This run uses the ASAP7 PDK with modified .lib files. The gates' delay, capacitance and power values were changed, so the results differ from those of the original ASAP7. The other PDK files (.lef, .gds, wire RC) are unchanged.

`src/rtl/cpu_pkg.sv`:
```
// rtl/cpu_pkg.sv - shared constants for the MIPS pipeline registers
package cpu_pkg;

  localparam logic [31:0] NOP_INSTR = 32'h0;
  localparam int RS_MSB = 25;
  localparam int RS_LSB = 21;
  localparam int RT_MSB = 20;
  localparam int RT_LSB = 16;
  localparam int CTRL_W = 16;
  localparam int TNEW_W = 2;

endpackage

```
`src/rtl/wb_bypass_sel.sv`:
```
// rtl/wb_bypass_sel.sv - select write-back data over a register-file value on index match
module wb_bypass_sel (
  input  logic        i_we,
  input  logic [4:0]  i_a3,
  input  logic [31:0] i_wd,
  input  logic [4:0]  i_idx,
  input  logic [31:0] i_data,
  output logic [31:0] o_data,
  output logic        o_hit
);

  // $0 is hard-wired, so a write-back aimed at it never forwards
  assign o_hit  = i_we && (i_a3 != 5'd0) && (i_a3 == i_idx);
  assign o_data = o_hit ? i_wd : i_data;

endmodule

```
`src/rtl/id_ex_reg.sv`:
```
// rtl/id_ex_reg.sv - ID to EX pipeline register with bubble, hold, flush and WB operand refresh
module id_ex_reg
  import cpu_pkg::*;
#(
  parameter int CTRL_W = cpu_pkg::CTRL_W,
  parameter int TNEW_W = cpu_pkg::TNEW_W
) (
  input  logic              clk,
  input  logic              reset,
  input  logic              stall_d,
  input  logic              hold_e,
  input  logic              flush_e,
  input  logic [31:0]       instr_D,
  input  logic [31:0]       pc_D,
  input  logic [31:0]       rs_data_D,
  input  logic [31:0]       rt_data_D,
  input  logic [31:0]       imm_D,
  input  logic [4:0]        a3_D,
  input  logic [TNEW_W-1:0] tnew_D,
  input  logic [CTRL_W-1:0] ctrl_D,
  input  logic              we_W,
  input  logic [4:0]        a3_W,
  input  logic [31:0]       wd_W,
  output logic [31:0]       instr_E,
  output logic [31:0]       pc_E,
  output logic [31:0]       rs_data_E,
  output logic [31:0]       rt_data_E,
  output logic [31:0]       imm_E,
  output logic [4:0]        a3_E,
  output logic [TNEW_W-1:0] tnew_E,
  output logic [CTRL_W-1:0] ctrl_E,
  output logic              valid_E
);

  logic [31:0]       w_rs_load, w_rt_load, w_rs_hold, w_rt_hold;
  logic              w_rs_load_hit, w_rt_load_hit, w_rs_hold_hit, w_rt_hold_hit;
  logic [TNEW_W-1:0] w_tnew_next;

  wb_bypass_sel u_rs_load (
    .i_we(we_W), .i_a3(a3_W), .i_wd(wd_W),
    .i_idx(instr_D[RS_MSB:RS_LSB]), .i_data(rs_data_D),
    .o_data(w_rs_load), .o_hit(w_rs_load_hit)
  );

  wb_bypass_sel u_rt_load (
    .i_we(we_W), .i_a3(a3_W), .i_wd(wd_W),
    .i_idx(instr_D[RT_MSB:RT_LSB]), .i_data(rt_data_D),
    .o_data(w_rt_load), .o_hit(w_rt_load_hit)
  );

  // While EX is held, the latched operands track WB so a retiring value is not lost
  wb_bypass_sel u_rs_hold (
    .i_we(we_W), .i_a3(a3_W), .i_wd(wd_W),
    .i_idx(instr_E[RS_MSB:RS_LSB]), .i_data(rs_data_E),
    .o_data(w_rs_hold), .o_hit(w_rs_hold_hit)
  );

  wb_bypass_sel u_rt_hold (
    .i_we(we_W), .i_a3(a3_W), .i_wd(wd_W),
    .i_idx(instr_E[RT_MSB:RT_LSB]), .i_data(rt_data_E),
    .o_data(w_rt_hold), .o_hit(w_rt_hold_hit)
  );

  assign w_tnew_next = (tnew_D == '0) ? '0 : tnew_D - 1'b1;

  always_ff @(posedge clk or posedge reset) begin
    if (reset) begin
      instr_E   <= NOP_INSTR;
      pc_E      <= '0;
      rs_data_E <= '0;
      rt_data_E <= '0;
      imm_E     <= '0;
      a3_E      <= '0;
      tnew_E    <= '0;
      ctrl_E    <= '0;
      valid_E   <= 1'b0;
    end else if (flush_e || (!hold_e && stall_d)) begin
      instr_E   <= NOP_INSTR;
      pc_E      <= '0;
      rs_data_E <= '0;
      rt_data_E <= '0;
      imm_E     <= '0;
      a3_E      <= '0;
      tnew_E    <= '0;
      ctrl_E    <= '0;
      valid_E   <= 1'b0;
    end else if (hold_e) begin
      rs_data_E <= w_rs_hold;
      rt_data_E <= w_rt_hold;
    end else begin
      instr_E   <= instr_D;
      pc_E      <= pc_D;
      rs_data_E <= w_rs_load;
      rt_data_E <= w_rt_load;
      imm_E     <= imm_D;
      a3_E      <= a3_D;
      tnew_E    <= w_tnew_next;
      ctrl_E    <= ctrl_D;
      valid_E   <= 1'b1;
    end
  end

endmodule

```
`config.mk`:
```
export PLATFORM = asap7
export DESIGN_NAME = id_ex_reg
export DESIGN_NICKNAME = d
export VERILOG_FILES = /design/src/rtl/cpu_pkg.sv /design/src/rtl/wb_bypass_sel.sv /design/src/rtl/id_ex_reg.sv
export SDC_FILE = /design/constraint.sdc
export NUM_CORES = 1
export LEC_CHECK = 0
export BC_NLDM_LIB_FILES = /design/modified/asap7sc7p5t_AO_RVT_FF_nldm_211120.lib /design/modified/asap7sc7p5t_INVBUF_RVT_FF_nldm_220122.lib /design/modified/asap7sc7p5t_OA_RVT_FF_nldm_211120.lib /design/modified/asap7sc7p5t_SIMPLE_RVT_FF_nldm_211120.lib /design/modified/asap7sc7p5t_SEQ_RVT_FF_nldm_220123.lib
export BUFFER_PORTS_ARGS = -buffer_cell BUFx2_ASAP7_75t_R
export CELL_PAD_IN_SITES_DETAIL_PLACEMENT = 0
export CELL_PAD_IN_SITES_GLOBAL_PLACEMENT = 1
export CORE_ASPECT_RATIO = 0.6
export CORE_MARGIN = 2
export CORE_UTILIZATION = 40
export CORNER = BC
export CTS_BUF_LIST = BUFx8_ASAP7_75t_R
export DETAILED_ROUTE_END_ITERATION = 10
export PLACE_DENSITY_LB_ADDON = 0.1
export SYNTH_ARGS = -nofsm -noshare
export SYNTH_HDL_FRONTEND = slang
export SYNTH_SLANG_ARGS = --single-unit
```
`constraint.sdc`:
```
# times in ps, capacitances in fF
create_clock -name clk -period 930 [get_ports clk]
set_input_delay 46.5 -clock clk [delete_from_list [all_inputs] [get_ports clk]]
set_output_delay 46.5 -clock clk [all_outputs]
set_load 1 [all_outputs]
```
`asap7_excerpts/config.mk`:
```
# From asap7/config.mk (excerpt)
# The design's config.mk overrides what is set with ?=.
export DONT_USE_CELLS          = *x1p*_ASAP7* *xp*_ASAP7*
export DONT_USE_CELLS          += SDF* ICG*
export PLACE_DENSITY ?= 0.60
export MIN_ROUTING_LAYER       ?= M2
export MIN_CLK_ROUTING_LAYER   ?= M4
export MAX_ROUTING_LAYER       ?= M7
```
`asap7_excerpts/tech.lef`:
```
# From asap7/lef/asap7_tech_1x_201209.lef (excerpt)
LAYER M2
  TYPE ROUTING ;
  DIRECTION HORIZONTAL ;
  WIDTH 0.018 ;
  PITCH 0.045 0.036 ;
END M2
LAYER M3
  TYPE ROUTING ;
  DIRECTION VERTICAL ;
  PITCH 0.036 ;
  WIDTH 0.018 ;
END M3
LAYER M4
  TYPE ROUTING ;
  DIRECTION HORIZONTAL ;
  PITCH 0.048 ;
  WIDTH 0.024 ;
END M4
LAYER M5
  TYPE ROUTING ;
  DIRECTION VERTICAL ;
  PITCH 0.048 ;
  WIDTH 0.024 ;
END M5
LAYER M6
  TYPE ROUTING ;
  DIRECTION HORIZONTAL ;
  PITCH 0.064 ;
  WIDTH 0.032 ;
END M6
LAYER M7
  TYPE ROUTING ;
  DIRECTION VERTICAL ;
  PITCH 0.064 ;
  WIDTH 0.032 ;
  TYPE ROUTING ;
  DIRECTION VERTICAL ;
END M7
# From asap7/lef/asap7sc7p5t_28_R_1x_220121a.lef (excerpt)
SITE asap7sc7p5t
  CLASS CORE ;
  SIZE 0.054 BY 0.270 ;
END asap7sc7p5t
```
`asap7_excerpts/setRC.tcl`:
```
# From asap7/setRC.tcl (excerpt)
# Resistance in kohm and capacitance in fF, per um of wire. Final timing uses extracted values instead.
set_layer_rc -layer M2 -resistance 4.62311E-02 -capacitance 1.84542E-01
set_layer_rc -layer M3 -resistance 3.63251E-02 -capacitance 1.53955E-01
set_layer_rc -layer M4 -resistance 2.03083E-02 -capacitance 1.89434E-01
set_layer_rc -layer M5 -resistance 1.93005E-02 -capacitance 1.71593E-01
set_layer_rc -layer M6 -resistance 1.18619E-02 -capacitance 1.76146E-01
set_layer_rc -layer M7 -resistance 1.25311E-02 -capacitance 1.47030E-01
set_wire_rc -signal -resistance 3.23151E-02 -capacitance 1.73323E-01
set_wire_rc -clock -resistance 5.13971E-02 -capacitance 1.44549E-01
```
`asap7_excerpts/modified/cells.lib`:
```
/* Modified .lib (not the original ASAP7 values) */
/* An excerpt, not the whole library; the values are the modified ones that the flow read. It holds,
   for a selection of cell families, the type with the most total area after synthesis (run 1). Some
   cells of the worst setup path after layout (run 1) are included. Some of that path's arcs have
   their delay table, with only the index points near the path's slews and loads. Of an arc's
   conditions, only those that set its delay on the path are kept. Further tables are examples, with
   their first few index points only. Units and nominal conditions, the same in each file, are given
   once. Other cells, attributes and tables are omitted. */
/* /design/modified/asap7sc7p5t_AO_RVT_FF_nldm_211120.lib (modified) */
library (asap7sc7p5t_AO_RVT_FF_nldm_211120) {
  delay_model : table_lookup;
  capacitive_load_unit (1,ff);
  leakage_power_unit : "1pW";
  time_unit : "1ps";
  voltage_unit : "1V";
  nom_voltage : 0.77;
  lu_table_template (delay_template_7x7_x1) {
    variable_1 : input_net_transition;
    variable_2 : total_output_net_capacitance;
  }
  power_lut_template (power_template_7x7_x1) {
    variable_1 : input_transition_time;
    variable_2 : total_output_net_capacitance;
  }
  cell (AO32x1_ASAP7_75t_R) {
    area : 0.11664;
    leakage_power () {
      value : 49.4401;
    }
    pin (Y) {
      direction : output;
      function : "(A1 * A2 * A3) + (B1 * B2)";
      timing () {
        related_pin : "B1";
        timing_sense : positive_unate;
        timing_type : combinational;
        when : "(A1 * A2 * !A3 * B2)";
        cell_rise (delay_template_7x7_x1) {
          index_1 ("160, 320");
          index_2 ("0.72, 1.44");
          values ( \
            "46.417, 50.4416", \
            "56.6864, 61.2853" \
          );
        }
      }
      internal_power () {
        related_pin : "B2";
        when : "(!A1 * !A2 * !A3 * B1)";
        rise_power (power_template_7x7_x1) {
          index_1 ("5, 10, 20");
          index_2 ("0.72, 1.44, 2.88");
          values ( \
            "0.179575, 0.186108, 0.193522", \
            "0.174465, 0.180541, 0.187898", \
            "0.169467, 0.171682, 0.180044" \
          );
        }
      }
    }
    pin (A1) {
      direction : input;
      capacitance : 0.717154;
    }
    pin (A2) {
      direction : input;
      capacitance : 0.605961;
    }
    pin (A3) {
      direction : input;
      capacitance : 0.667508;
    }
    pin (B1) {
      direction : input;
      capacitance : 0.626823;
    }
    pin (B2) {
      direction : input;
      capacitance : 0.571585;
    }
  }
}
/* /design/modified/asap7sc7p5t_INVBUF_RVT_FF_nldm_220122.lib (modified) */
library (asap7sc7p5t_INVBUF_RVT_FF_nldm_211120) {
  lu_table_template (delay_template_7x7_x1) {
    variable_1 : input_net_transition;
    variable_2 : total_output_net_capacitance;
  }
  power_lut_template (power_template_7x7_x1) {
    variable_1 : input_transition_time;
    variable_2 : total_output_net_capacitance;
  }
  cell (BUFx2_ASAP7_75t_R) {
    area : 0.0729;
    leakage_power () {
      value : 60.885;
    }
    pin (Y) {
      direction : output;
      function : "A";
    }
    pin (A) {
      direction : input;
      capacitance : 0.8194;
    }
  }
  cell (BUFx3_ASAP7_75t_R) {
    area : 0.08748;
    pin (Y) {
      direction : output;
      function : "A";
      timing () {
        related_pin : "A";
        timing_sense : positive_unate;
        timing_type : combinational;
        cell_rise (delay_template_7x7_x1) {
          index_1 ("40, 80, 160");
          index_2 ("23.04, 46.08, 92.16");
          values ( \
            "45.6075, 69.086, 115.882", \
            "51.2313, 74.7153, 121.675", \
            "58.2526, 81.8355, 128.665" \
          );
        }
      }
    }
    pin (A) {
      direction : input;
      capacitance : 0.984788;
    }
  }
  cell (INVx1_ASAP7_75t_R) {
    area : 0.04374;
    leakage_power () {
      value : 12.7203;
    }
    pin (Y) {
      direction : output;
      function : "!A";
      internal_power () {
        related_pin : "A";
        rise_power (power_template_7x7_x1) {
          index_1 ("5, 10, 20");
          index_2 ("0.72, 1.44");
          values ( \
            "0.229488, 0.236351", \
            "0.220957, 0.225088", \
            "0.223937, 0.225551" \
          );
        }
      }
    }
    pin (A) {
      direction : input;
      capacitance : 0.683716;
    }
  }
  cell (INVx2_ASAP7_75t_R) {
    area : 0.05832;
    pin (Y) {
      direction : output;
      function : "!A";
      timing () {
        related_pin : "A";
        timing_sense : negative_unate;
        timing_type : combinational;
        cell_rise (delay_template_7x7_x1) {
          index_1 ("80, 160");
          index_2 ("23.04, 46.08, 92.16");
          values ( \
            "73.116, 110.64, 184.538", \
            "98.7961, 144.499, 219.27" \
          );
        }
      }
    }
    pin (A) {
      direction : input;
      capacitance : 1.32045;
    }
  }
}
/* /design/modified/asap7sc7p5t_OA_RVT_FF_nldm_211120.lib (modified) */
library (asap7sc7p5t_OA_RVT_FF_nldm_211120) {
  lu_table_template (delay_template_7x7_x1) {
    variable_1 : input_net_transition;
    variable_2 : total_output_net_capacitance;
  }
  cell (OA211x2_ASAP7_75t_R) {
    area : 0.11664;
    leakage_power () {
      value : 61.5272;
    }
    pin (Y) {
      direction : output;
      function : "(A1 * B * C) + (A2 * B * C)";
      timing () {
        related_pin : "A1";
        timing_sense : positive_unate;
        timing_type : combinational;
        cell_rise (delay_template_7x7_x1) {
          index_1 ("5, 10");
          index_2 ("1.44, 2.88");
          values ( \
            "24.1988, 27.8044", \
            "25.9734, 29.4594" \
          );
        }
      }
    }
    pin (A1) {
      direction : input;
      capacitance : 0.616929;
    }
    pin (A2) {
      direction : input;
      capacitance : 0.650278;
    }
    pin (B) {
      direction : input;
      capacitance : 0.498199;
    }
    pin (C) {
      direction : input;
      capacitance : 0.509878;
    }
  }
}
/* /design/modified/asap7sc7p5t_SIMPLE_RVT_FF_nldm_211120.lib (modified) */
library (asap7sc7p5t_SIMPLE_RVT_FF_nldm_250407) {
  lu_table_template (delay_template_7x7) {
    variable_1 : input_net_transition;
    variable_2 : total_output_net_capacitance;
  }
  cell (AND2x2_ASAP7_75t_R) {
    area : 0.08748;
    cell_leakage_power : 36.5558;
    leakage_power () {
      value : 36.5558;
    }
    pin (Y) {
      direction : output;
      function : "(A * B)";
    }
    pin (A) {
      direction : input;
      capacitance : 0.876567;
    }
    pin (B) {
      direction : input;
      capacitance : 0.894367;
    }
  }
  cell (AND3x2_ASAP7_75t_R) {
    area : 0.10206;
    pin (Y) {
      direction : output;
      function : "(A * B * C)";
      timing () {
        related_pin : "A";
        timing_sense : positive_unate;
        timing_type : combinational;
        cell_rise (delay_template_7x7) {
          index_1 ("160, 320");
          index_2 ("11.52, 23.04, 46.08, 92.16");
          values ( \
            "52.4787, 66.3383, 93.4111, 147.177", \
            "63.4916, 77.3597, 104.15, 157.89" \
          );
        }
      }
    }
    pin (A) {
      direction : input;
      capacitance : 1.0139;
    }
    pin (B) {
      direction : input;
      capacitance : 0.949119;
    }
    pin (C) {
      direction : input;
      capacitance : 1.00055;
    }
  }
  cell (NAND2x1_ASAP7_75t_R) {
    area : 0.08748;
    cell_leakage_power : 55.4973;
    leakage_power () {
      value : 55.4973;
    }
    pin (Y) {
      direction : output;
      function : "(!A) + (!B)";
      timing () {
        related_pin : "A";
        timing_sense : negative_unate;
        timing_type : combinational;
        cell_rise (delay_template_7x7) {
          index_1 ("5, 10, 20");
          index_2 ("0.72, 1.44");
          values ( \
            "6.7468, 8.48876", \
            "8.17276, 9.92513", \
            "10.696, 12.7811" \
          );
        }
      }
    }
    pin (A) {
      direction : input;
      capacitance : 1.21925;
    }
    pin (B) {
      direction : input;
      capacitance : 1.22102;
    }
  }
  cell (NOR2x1_ASAP7_75t_R) {
    area : 0.08748;
    cell_leakage_power : 30.2761;
    leakage_power () {
      value : 30.2761;
    }
    pin (Y) {
      direction : output;
      function : "(!A * !B)";
      timing () {
        related_pin : "A";
        timing_sense : negative_unate;
        timing_type : combinational;
        cell_rise (delay_template_7x7) {
          index_1 ("5, 10");
          index_2 ("0.72, 1.44");
          values ( \
            "6.10934, 7.81028", \
            "7.20671, 8.96194" \
          );
        }
      }
    }
    pin (A) {
      direction : input;
      capacitance : 1.50343;
    }
    pin (B) {
      direction : input;
      capacitance : 1.52378;
    }
  }
  cell (OR5x1_ASAP7_75t_R) {
    area : 0.11664;
    cell_leakage_power : 39.9312;
    leakage_power () {
      value : 39.9312;
    }
    pin (Y) {
      direction : output;
      function : "(A) + (B) + (C) + (D) + (E)";
      timing () {
        related_pin : "A";
        timing_sense : positive_unate;
        timing_type : combinational;
        cell_rise (delay_template_7x7) {
          index_1 ("5, 10, 20");
          index_2 ("0.72, 1.44");
          values ( \
            "14.0355, 16.5431", \
            "15.814, 18.3213", \
            "18.756, 21.2902" \
          );
        }
      }
    }
    pin (A) {
      direction : input;
      capacitance : 0.612727;
    }
    pin (B) {
      direction : input;
      capacitance : 0.564276;
    }
    pin (C) {
      direction : input;
      capacitance : 0.562112;
    }
    pin (D) {
      direction : input;
      capacitance : 0.56255;
    }
    pin (E) {
      direction : input;
      capacitance : 0.606581;
    }
  }
  cell (TIEHIx1_ASAP7_75t_R) {
    area : 0.04374;
    cell_leakage_power : 0.501611;
    leakage_power () {
      value : 0.501611;
    }
    pin (H) {
      direction : output;
      function : "1";
    }
  }
  cell (XOR2x2_ASAP7_75t_R) {
    area : 0.16038;
    cell_leakage_power : 64.6652;
    leakage_power () {
      value : 64.6652;
    }
    pin (Y) {
      direction : output;
      function : "(A * !B) + (!A * B)";
      timing () {
        related_pin : "A";
        timing_sense : non_unate;
        timing_type : combinational;
        cell_rise (delay_template_7x7) {
          index_1 ("5, 10");
          index_2 ("1.44, 2.88, 5.76");
          values ( \
            "33.5634, 37.3197, 43.7141", \
            "35.6954, 39.4577, 45.8508" \
          );
        }
      }
    }
    pin (A) {
      direction : input;
      capacitance : 1.54353;
    }
    pin (B) {
      direction : input;
      capacitance : 1.6767;
    }
  }
}
/* /design/modified/asap7sc7p5t_SEQ_RVT_FF_nldm_220123.lib (modified) */
library (asap7sc7p5t_SEQ_RVT_FF_nldm_220123) {
  lu_table_template (delay_template_7x7) {
    variable_1 : input_net_transition;
    variable_2 : total_output_net_capacitance;
  }
  power_lut_template (passive_power_template_7x1) {
    variable_1 : input_transition_time;
  }
  cell (DFFASRHQNx1_ASAP7_75t_R) {
    area : 0.37908;
    leakage_power () {
      value : 95.3355;
    }
    pin (QN) {
      direction : output;
      function : "IQN";
      timing () {
        related_pin : "CLK";
        timing_sense : non_unate;
        timing_type : rising_edge;
        cell_rise (delay_template_7x7) {
          index_1 ("5, 10, 20");
          index_2 ("0.72, 1.44");
          values ( \
            "60.588, 66.3803", \
            "63.0728, 68.8816", \
            "67.5136, 73.3231" \
          );
        }
      }
    }
    pin (CLK) {
      direction : input;
      capacitance : 0.659129;
      internal_power () {
        when : "(!D * !RESETN * !SETN * !QN)";
        rise_power (passive_power_template_7x1) {
          index_1 ("5, 10, 20");
          values ( \
            "0.62886, 0.619761, 0.610947" \
          );
        }
      }
    }
    pin (D) {
      direction : input;
      capacitance : 0.816692;
    }
    pin (RESETN) {
      direction : input;
      capacitance : 1.05181;
    }
    pin (SETN) {
      direction : input;
      capacitance : 1.52544;
    }
    ff (IQN,IQNN) {
      clear : "!SETN";
      clocked_on : "CLK";
      next_state : "!D";
      preset : "!RESETN";
    }
  }
}
```
(results with the modified .lib)
== Word-level counts from Yosys, hierarchy flattened ==
Index checks and enable logic that the tools add are counted.
Storage, ports and cells
  flip-flop bits (word level): 184
  bits of input ports: 226
  output and inout port bits: 184
  word-level logic and storage cells: 50
Operators by class
  $add $sub $neg: 1
  eq/ne operators: 7
  multiplexer cells: 23
  reduce and logical (&&, ||, !) cells: 10
Operator list (number)
  32-bit 2-to-1 mux: 14
  16-bit 2-to-1 mux: 2
  5-bit == test: 4
  5-bit 2-to-1 mux: 2
  1-bit logical AND: 6
  2-bit 2-to-1 mux: 3
  3-bit by 1-bit != test with 1-bit output, second input constant: 2
  5-bit nonzero test: 1
  2-bit logical NOT: 1
  1-bit 2-to-1 mux: 2
  2-bit by 1-bit != test with 1-bit output, second input constant: 1
  2-bit by 1-bit subtractor with 2-bit output, second input constant: 1
  1-bit logical NOT: 1
  1-bit logical OR: 1

== Depth between registers and ports, before layout ==
Gate-level depths: netlist (run 1).
  depth after elaboration: 6
  gate-level depth with buffers: 7
  gate-level depth less buffers: 5

== Cells and area by module ==
A second synthesis (run 1) with hierarchy kept.
Unflattened totals
  cell total of the unflattened synthesis: 1181
  area, all modules: 171.096 um2
Modules (own cells, without submodules)
  id_ex_reg: times used 1, cells each 805, area each 129.864 um2, sequential area each 69.751 um2
  wb_bypass_sel: times used 4, cells each 94, area each 10.308 um2, sequential area each 0.000 um2

== Least setup slack after synthesis (run 1) ==
OpenSTA, ideal clock, no wires.
  path type: register to register
  start: register instr_E[24]
  end: register rs_data_E[19]
  setup time: 24.5 ps
  arrival time: 252.3 ps
  data required time: 905.5 ps
  path slack: 653.2 ps
  stages on the path, launching flop included: 7
  path buffers: 1
  clock period less this slack: 276.8 ps
  path through: DFFASRHQNx1 XNOR2x2 OR5x1 OA21x2 NOR2x1 BUFx2 AO22x2
Between the ends
  longest elaborated chain between the ends: 3
Ends and longest elaborated chain
  start: declaration: RTL line id_ex_reg.sv:24  | output logic [31:0] instr_E,
  start signal: assignment: RTL line id_ex_reg.sv:91  | instr_E <= instr_D;
  5-bit == test: RTL line wb_bypass_sel.sv:13  | assign o_hit = i_we && (i_a3 != 5'd0) && (i_a3 == i_idx);
  1-bit logical AND: RTL line wb_bypass_sel.sv:13
  3-bit by 1-bit != test with 1-bit output (no line)
  end signal: assignment: RTL line id_ex_reg.sv:88  | rs_data_E <= w_rs_hold;
  end signal: assignment: RTL line id_ex_reg.sv:93  | rs_data_E <= w_rs_load;
  end: declaration: RTL line id_ex_reg.sv:26  | output logic [31:0] rs_data_E,
No other way between the ends.
A chain may end at the register's enable or synchronous reset.

== Worst setup path after layout (run 1) ==
  start: input hold_e
  end: register pc_E[18]
Between the ends
  longest elaborated chain between the ends: 4
Ends and longest elaborated chain
  start: declaration: RTL line id_ex_reg.sv:11  | input logic hold_e,
  1-bit logical NOT: RTL line id_ex_reg.sv:77  | end else if (flush_e || (!hold_e && stall_d)) begin
  1-bit logical AND: RTL line id_ex_reg.sv:77
  1-bit logical OR: RTL line id_ex_reg.sv:77
  2-bit by 1-bit != test with 1-bit output (no line) / 32-bit 2-to-1 mux (equally long branches)
  end signal: assignment: RTL line id_ex_reg.sv:92  | pc_E <= pc_D;
  end: declaration: RTL line id_ex_reg.sv:25  | output logic [31:0] pc_E,
Parallel ways exist; a longest one is shown, timed or not.

== The excerpt's cells in the synthesized netlist (run 1) ==
Instances and area
  DFFASRHQNx1: number 184, area 69.751 um2
  AO32x1: number 119, area 13.880 um2
  INVx1: number 189, area 8.267 um2
  OA211x2: number 64, area 7.465 um2
  BUFx2: number 65, area 4.738 um2
  XOR2x2: number 10, area 1.604 um2
  BUFx3: number 11, area 0.962 um2
  OR5x1: number 3, area 0.350 um2
  NOR2x1: number 2, area 0.175 um2
  AND2x2: number 1, area 0.087 um2
  NAND2x1: number 1, area 0.087 um2
  TIEHIx1: number 1, area 0.044 um2
  types not in the excerpt (13): number 148, area 17.029 um2
  all cells: number 798, area 124.440 um2

== Slew, load and delay along the final worst setup path (run 1) ==
With extracted wires. A load is pins plus wire; the timer also models wire resistance, so a delay can differ from the table's value at that load.
Start of the path
  path type: input to register
  arrival at the input port: 46.5 ps
Arc by arc
  BUFx2: timing arc A -> Y, transitions fall -> fall, wire delay to the input 0.1 ps, input transition 0.3 ps, fanout 51, output load 41.46 fF, arc delay 57.7 ps, arrival at the output 104.3 ps
  INVx2: timing arc A -> Y, transitions fall -> rise, wire delay to the input 16.2 ps, input transition 144.5 ps, fanout 68, output load 49.84 fF, arc delay 130.2 ps, arrival at the output 250.8 ps
  AND3x2: timing arc A -> Y, transitions rise -> rise, wire delay to the input 27.7 ps, input transition 238.7 ps, fanout 37, output load 31.85 fF, arc delay 74.3 ps, arrival at the output 352.8 ps
  BUFx3: timing arc A -> Y, transitions rise -> rise, wire delay to the input 2.8 ps, input transition 99.6 ps, fanout 83, output load 67.43 fF, arc delay 89.8 ps, arrival at the output 445.4 ps
  AO32x1: timing arc B1 -> Y, transitions rise -> rise, wire delay to the input 26.1 ps, input transition 188.5 ps, fanout 1, output load 0.99 fF, arc delay 49.8 ps, arrival at the output 521.3 ps
At the end point
  arrival time: 521.4 ps
  data required time: 968.4 ps
  path slack: 447.0 ps

(results with the modified .lib)
==> results.cfg, run 1 <==
[run_status]
outcome = finished clean

[detailed_routing]
drt-vias-per-instance = 7.18
ant_nets = 0
wl_um = 4380
dr.pass1.iters = 4
vias = 11700
drtIter0Drc = 337
wire_per_inst_um = 2.69
drc = 0

[pwr]
switching_power_w = 0.000228
clkPwrFrac_pct = 31.4
peakVddDrop_uv = 1740
swShare_pct = 27.4
power_density_nw_per_um2 = 4680
p_comb_share_pct = 21.8
p_leak_nw = 46.7
p_seq_share_pct = 46.8
internal_power_w = 0.000605

[global_route]
track_usage_pct = 10.7
grt_max_degree = 88
grt_pass1_wl_um = 6220
grt_pass1_vias = 10400
grt-ovfl-total = 0

[placement]
placed_cells = 1422
dp_hpwl_um = 3080
port_buffers = 409
routabilityCongestion = 0.571
place_ws_ps = 415

[clock_tree]
ctsHoldBuffers = 163
cts_setup_buffers = 0
cts_root_buffer = BUFx8
cts_tree = built
cts.clk_slew.worst_paths_ps = 18
cts_made_buffers = 17
cts_buffer_depth = 2
clk_latency_ps = 63
cts_resized = 0
htreeDepth = 4
numClockSinks = 184

[critical_path]
crit_type = in -> reg
end_kind = flop
worst-path-max-fanout = 83
start_kind = input pin
r2r_slack_ps = 530
cp.required_ps = 968
critical_path_arrival_ps = 521

[layout]
post-route-util_pct = 58.1
stdcell_count = 1626
final_nets = 1740
num_antenna_cells = 0
drive_above_1_share_pct = 47.6
syn_to_final_growth_pct = 43.0

[sta]
period_needed_ps = 483
setup_ws_ps = 447
worstMarginPinSlew_ps = 242
hold_viol_final = 0
fin_worst_skew_ps = 4.26
setup_viol_count_final = 0
drv_slew = 0
fin_hold_ws_ps = 3.06
tns_ps = 0
grt_setup_unrepaired = false
period_share_pct = 51.9
max_freq_mhz = 2070
relSlewSlack_pct = 24.2

[die]
core-area_um2 = 306
io_pins = 410
die_x_um = 26.8
initial_core_util_pct = 40.6
dieArea_um2 = 473
rows = 50
die_h_um = 17.7

[logic_synthesis]
synth-compound-area-share_pct = 29.4
synth_seq_area_share_pct = 56.1
synth_top_area_share_pct = 56.1
synth_comb_area_leader = compound AO/OA/AOI/OAI gates
synth.largest_area_cell = DFFASRHQNx1
synth_cells = 798
yosys_most_used_dff = DFFASRHQNx1
async_reset_ff_share_pct = 100
synth_warnings = 1
synth-xor-area-share_pct = 2.32
avgSynthCellArea_um2 = 0.156
synth_common_cells = INVx1, DFFASRHQNx1, AO32x1
synth_cell_type_count = 25
yosysMostFrequentCell = INVx1
ys_ff_latch = 184
yosys.area_share.adder_pct = 0
synth_area_leaders = DFFASRHQNx1, AO32x1, INVx1, OA211x2, AO22x1
mappedNetlistArea_um2 = 124
synth_simple_gate_area_share_pct = 0.820

[flow_run]
max_cap_violations = 0

[hold_path]
hold_class = in -> async
[layout make-up]
| type | instances | area, um^2 |
|---|---|---|
| tie | 184 | 8.05 |
| inverter | 189 | 8.34 |
| timing repair buffer | 591 | 43.6 |
| sequential | 184 | 69.8 |
| tap | 100 | 2.92 |
| clock buffer | 17 | 2.97 |
| multi-input combinational | 347 | 40.5 |
| clock inverter | 14 | 1.78 |
| fill | 1709 | 128 |
[path summary, 6_finish.rpt]
kind,cells past startpoint,end,start
worst max register to register,5,rs_data_E[5],instr_E[24]
min in group clk,3,pc_E[29],pc_D[29]
worst min register to register,1,valid_E,valid_E
max in group asynchronous,5,ctrl_E[11],reset
worst min-delay path,3,pc_E[20],reset
worst max-delay path,5,pc_E[18],hold_e
[flip-flops by register name, summed over array words and instances, names as in the netlist]
signal / flops
rs_data_E: 32
ctrl_E: 16
valid_E: 1
pc_E: 32
rt_data_E: 32
instr_E: 32
imm_E: 32
a3_E: 5
tnew_E: 2
[stage by stage]
step	cell area [um^2]	power [W]
floorplan	132	0.000504
global placement	160	0.000559
detailed placement	160	0.000559
CTS	177	0.000833
global route	178	0.000851
finish	178	0.000833
[critical path, cell delays in order]
cell	delay, ps
BUFx2	58
INVx2	130
AND3x2	74
BUFx3	90
AO32x1	50
[power groups by stage]
stage / clock network, W / logic [W] / registers (W)
3_5_place_dp: 0 / 0.000159 / 0.000401
5_1_grt: 0.000272 / 0.000189 / 0.000390
6_report: 0.000261 / 0.000182 / 0.000390
3_3_place_gp: 0 / 0.000159 / 0.000401
4_1_cts: 0.000264 / 0.000179 / 0.000390
2_1_floorplan: 0 / 0.000100 / 0.000403
[cell families after synthesis]
family	Yosys count
other cells	1
flops	184
xor+xnor	18
simple gates	10
compound gates	319
buf+inv	266
[routing by layer]
metal,wire length (um),GRT usage (%),vias up
M1,-,-,4088
M4,552,4.77,331
M5,517,7.02,4
M3,1870,19.2,1001
M7,0,0,-
M6,0,0,0
M2,1430,22.5,6252
[placed cells by master, fill, tap and decap left out, types with 2 or more instances in the layout]
master | netlist | routed
OR5x1 | 3 | 3
BUFx2 | 65 | 581
INVx4 | 0 | 3
BUFx3 | 11 | 8
AO22x1 | 48 | 48
NOR2x1 | 2 | 2
OA211x2 | 64 | 64
AO32x1 | 119 | 119
AO22x2 | 17 | 17
INVx2 | 0 | 3
XOR2x2 | 10 | 10
INVx1 | 189 | 188
OAI21x1 | 2 | 2
BUFx8 | 0 | 17
CKINVDCx8 | 0 | 2
AO21x1 | 65 | 65
TIEHIx1 | 1 | 184
DFFASRHQNx1 | 184 | 184
XNOR2x2 | 8 | 8
INVx3 | 0 | 5
(Power assumes the default switching activity.)
==> inputs of run 2 (changes only) <==
Settings changed: CORE_UTILIZATION 40 to 36.
Clock period 930 ps to 430 ps, I/O delays scaled along.
(results with the modified .lib)
==> run 2 against run 1 <==
  * Critical path depth unchanged
  * Global-route usage decreased by 0.32 points
  * Flip-flop and latch count unchanged
  * Utilization increased by 0.91 points
  * Via count increased by 11%
  * Cell area increased by 11%
  * Sequential power increased by 120%
  * Clock-buffer cell count unchanged
==> results.cfg, run 2 (synthesis results as in run 1) <==
[clock_tree]
cts_buffer_depth = 2
ctsHoldBuffers = 294
cts_resized = 0
cts_setup_buffers = 0
cts_root_buffer = BUFx8
cts_tree = built
numClockSinks = 184
clk_latency_ps = 67
cts.clk_slew.worst_paths_ps = 19
cts_made_buffers = 17
htreeDepth = 4

[critical_path]
end_kind = flop
crit_path_max_incr_delay_ps = 83
start_kind = flop
r2r_slack_ps = 89
crit_type = reg -> reg
reg2reg_depth = 5
cp.required_ps = 473
worst-path-max-fanout = 32
r2r_end = rs_data_E[15]
r2r-start = instr_E[24]
cp-startpoint = instr_E[24]
cp-endpoint = rs_data_E[15]
path_cells = XNOR2x2 -> OR5x1 -> OA21x2 -> NOR2x1 -> AO22x1
slowest_stage = DFFASRHQNx1
critical_path_arrival_ps = 384

[run_status]
outcome = finished clean

[layout]
post-route-util_pct = 59.0
num_antenna_cells = 0
mostFrequentLayoutCell = BUFx2
syn_to_final_growth_pct = 59.4
final_nets = 2003
drive_above_1_share_pct = 55.4
stdcell_area_um2 = 198
mostFrequentLayoutCells = BUFx2, INVx1, DFFASRHQNx1, TIEHIx1, AO32x1

[die]
die_h_um = 18.4
rows = 52
initial_core_util_pct = 37.1
dieArea_um2 = 515
core-area_um2 = 336
die_x_um = 28.0
io_pins = 410

[global_route]
grt-ovfl-total = 0
grt_pass1_wl_um = 6720
track_usage_pct = 10.4
grt_pass1_vias = 11200
grt_max_degree = 119

[detailed_routing]
drt-vias-per-instance = 6.82
drc = 0
wl_um = 4660
drtIter0Drc = 343
ant_nets = 0
wire_per_inst_um = 2.46
vias = 12900
dr.pass1.iters = 5

[sta]
grt_setup_unrepaired = false
worstMarginPinSlew_ps = 279
hold_viol_final = 0
fin_worst_skew_ps = 7.13
period_needed_ps = 341
period_share_pct = 79.2
max_freq_mhz = 2940
relSlewSlack_pct = 13.0
drv_slew = 0
tns_ps = 0
setup_viol_count_final = 0

[pwr]
p_leak_nw = 56.6
peakVddDrop_uv = 4950
power_density_nw_per_um2 = 9620

[flow_run]
max_cap_violations = 0

[placement]
port_buffers = 409
place_area_um2 = 161
routabilityCongestion = 0.565
dp_hpwl_um = 3240

[hold_path]
hold_class = in -> async
## run 2: cell count changes in the layout (fill, tap and decap cells not counted), sizes merged
cell	before	now
BUF	608	871
CKINVDC	3	4
## run 2: worst min path at each step
stage | slack, ps | end | cells past startpoint
6_report | 3 | tnew_E[0] | 5
5_1_grt | 0.2 | instr_E[5] | 5
4_1_cts | -39 | instr_E[11] | 2
3_5_place_dp | 34 | rt_data_E[31] | 2
3_3_place_gp | 34 | rt_data_E[31] | 2
2_1_floorplan | 21 | a3_E[4] | 1
## run 2: power breakdown
part | total (W) | leakage, nW | internal (W) | switching, W
Clock | 0.000613 | 2.37 | 0.000280 | 0.000333
Combinational | 0.000453 | 44.6 | 0.000256 | 0.000196
Sequential | 0.000843 | 9.59 | 0.000832 | 0.0000111
Total | 0.00191 | 56.6 | 0.00137 | 0.000540
## run 2: cell type report
class | count | area [um^2]
clock buffers | 17 | 2.97
clock inverters | 15 | 2.49
fillers | 1833 | 138
inverters | 189 | 8.38
multi-input cells | 347 | 40.5
flip-flops and latches | 184 | 69.8
well taps | 104 | 3.03
tie cells | 184 | 8.05
repair buffers | 854 | 63.1
## run 2: per-stage QoR
step                total power (W)  instances  hold WS (ps)  setup slack, ps
finish                      0.00191       1894          2.57             89.5
global route                0.00195       1894         0.186             82.7
CTS                         0.00188       1759         -39.3             90.7
detailed placement          0.00121       1433          33.7             92.3
global placement            0.00121       1433          34.4             98.8
floorplan                   0.00109        981          20.9              152
## run 2: critical path, delay by kind of cell (launching register included)
family / cells / cell delay [ps]
xor gates and xnor gates: 1 / 45
AOI/OAI and AO/OA: 2 / 64
and+or+nand+nor: 2 / 111
DFF: 1 / 83
## run 2: metal layers
| metal | GRT usage (%) | part of all wire, % | wire length (um) |
|---|---|---|---|
| M5 | 7.61 | 10 | 487 |
| M2 | 20.7 | 32 | 1490 |
| M7 | 0 | 0 | 0 |
| M3 | 18.7 | 45 | 2090 |
| M6 | 0 | 0 | 0 |
| M4 | 4.93 | 13 | 596 |
==> inputs of run 3 (changes only) <==
Clock period 430 ps to 280 ps, I/O delays scaled along.
(results with the modified .lib)
==> run 3 against run 2 <==
  * The flow now finishes with violations (negative setup slack)
  * Hold slack better by 0.060 ps
  * First-iteration DRC count is 3.2% lower
  * Flip-flop and latch count stayed put
  * Die area stayed put
  * Critical path depth is 1 higher
  * Cell area is 7.9% higher
  * Global-route usage is 0.068 points higher
  * Clock skew is 1.3 ps lower
  * Non-clock buffer count is 186 higher
  * Largest power group unchanged
  * Highest routed layer unchanged
==> results.cfg, run 3 (synthesis results as in run 1) <==
[sta]
relSlewSlack_pct = 33.4
grt_setup_unrepaired = true
hold_viol_final = 0
max_freq_mhz = 3540
worstMarginPinSlew_ps = 213
tns_ps = -16.5
setup_viol_count_final = 15
drv_slew = 0
fin_worst_skew_ps = 5.83
period_share_pct = 101
setup_ws_ps = -2.34
period_needed_ps = 282

[critical_path]
path_cells = XNOR2x2 -> OR5x1 -> OA21x2 -> NOR2x2 -> BUFx6f -> AO22x2
end_kind = flop
worst-path-max-fanout = 11
slowest_stage = DFFASRHQNx1
crit_path_max_incr_delay_ps = 82
critical_path_arrival_ps = 325
crit_type = reg -> reg
cp.required_ps = 322
start_kind = flop

[detailed_routing]
wl_um = 4940
wire_per_inst_um = 2.38
dr.pass1.iters = 5
ant_nets = 0
m3WireLength_um = 2260
drt-vias-per-instance = 6.65
drtIter0Drc = 332
wl_m2_um = 1530
route.m4.wl_um = 623
drc = 0
vias = 13800

[clock_tree]
cts_tree = built
cts_root_buffer = BUFx8
cts.clk_slew.worst_paths_ps = 21
cts_setup_buffers = 0
cts_made_buffers = 17
htreeDepth = 4
numClockSinks = 184
cts_buffer_depth = 2
clk_latency_ps = 66

[die]
rows = 52
die_x_um = 28.0
initial_core_util_pct = 37.1
io_pins = 410
core-area_um2 = 336
die_h_um = 18.4
dieArea_um2 = 515

[global_route]
grt_pass1_wl_um = 6730
track_usage_pct = 10.5
grt_max_degree = 92
grt-ovfl-total = 0
grt_pass1_vias = 11200

[layout]
mostFrequentLayoutCell = BUFx2
final_nets = 2189
syn_to_final_growth_pct = 72.0
num_antenna_cells = 0
drive_above_1_share_pct = 59.8
mostFrequentLayoutCells = BUFx2, INVx1, DFFASRHQNx1, TIEHIx1, AO32x1
post-route-util_pct = 63.7
n_fill_cell = 1765
stdcell_area_um2 = 214

[run_status]
violations = negative setup slack
outcome = finished, violations left

[pwr]
clkPwrFrac_pct = 32.1
swShare_pct = 28.8
internal_power_w = 0.00218
switching_power_w = 0.000881
p_leak_nw = 63.3
power_density_nw_per_um2 = 14300
peakVddDrop_uv = 6750
p_seq_share_pct = 42.2
p_comb_share_pct = 25.7

[flow_run]
max_cap_violations = 0

[hold_path]
hold_class = in -> reg

[placement]
port_buffers = 409
place_area_um2 = 164
routabilityCongestion = 0.582
dp_hpwl_um = 3330
[run 3: changes by cell type in the layout (fill, tap and decap cells not counted), sizes merged]
| cell | delta |
|---|---|
| BUF | +186 |
| CKINVDC | +5 |
| INV | -5 |
[run 3: stage by stage]
step	hold slack, ps	setup slack [ps]	instances	power, W
2_1_floorplan	13.4	3.19	981	0.00167
3_3_place_gp	20.2	4.22	1452	0.00187
3_5_place_dp	27.8	0.874	1452	0.00187
4_1_cts	-47.2	0.158	1783	0.00294
5_1_grt	-0.565	-6.96	2080	0.00313
6_report	2.63	-2.34	2080	0.00306
[run 3: final timing paths]
| kind | from | end | slack, ps | cells past startpoint |
|---|---|---|---|---|
| min in group asynchronous | reset | rs_data_E[30] | 12 | 6 |
| setup reg to reg | instr_E[24] | rs_data_E[1] | -2 | 6 |
| hold / removal | flush_e | tnew_E[0] | 3 | 5 |
| hold reg to reg | rt_data_E[31] | rt_data_E[31] | 76 | 2 |
| setup / recovery | instr_E[24] | rs_data_E[1] | -2 | 6 |
| max in group asynchronous | reset | imm_E[27] | 188 | 6 |
[run 3: area by class of cell]
type,count,area [um^2],area share (%)
timing repair buffer,1040,77.5,36.2
sequential,184,69.8,32.6
multi-input combinational,347,40.6,19.0
inverter,189,8.38,3.92
tie,184,8.05,3.76
clock inverter,15,3.69,1.72
tap,104,3.03,1.42
clock buffer,17,2.97,1.39
[run 3: critical path, delay by kind of cell (launching register included)]
| kind | cells | cell delay, ps |
|---|---|---|
| flops | 1 | 82 |
| simple gates | 2 | 56 |
| compound gates | 2 | 52 |
| xor+xnor | 1 | 42 |
| buf+inv | 1 | 25 |
[run 3: power by group through the flow]
stage,clock (W),sequential [W],combinational [W]
finish,0.000983,0.00129,0.000786
global route,0.00102,0.00130,0.000814
CTS,0.000991,0.00129,0.000656
detailed placement,0,0.00133,0.000544
global placement,0,0.00133,0.000544
floorplan,0,0.00133,0.000334
[run 3: per-layer routing]
layer / global-route usage (%) / share of wire, % / vias up
M6: 0 / 0 / 0
M1: - / - / 4987
M7: 0 / 0 / -
M4: 4.90 / 13 / 358
M5: 7.16 / 11 / 0
M3: 19.0 / 46 / 1212
M2: 21.2 / 31 / 7271
[run 3: what timing repair did]
| action | CTS | global route |
|---|---|---|
| gates cloned | 1 | 1 |
| hold buffers | 298 | 296 |
| pin swaps | 3 | 2 |
| endpoints found under the setup margin | 20 | 55 |
| endpoints found under the hold margin | 250 | 184 |
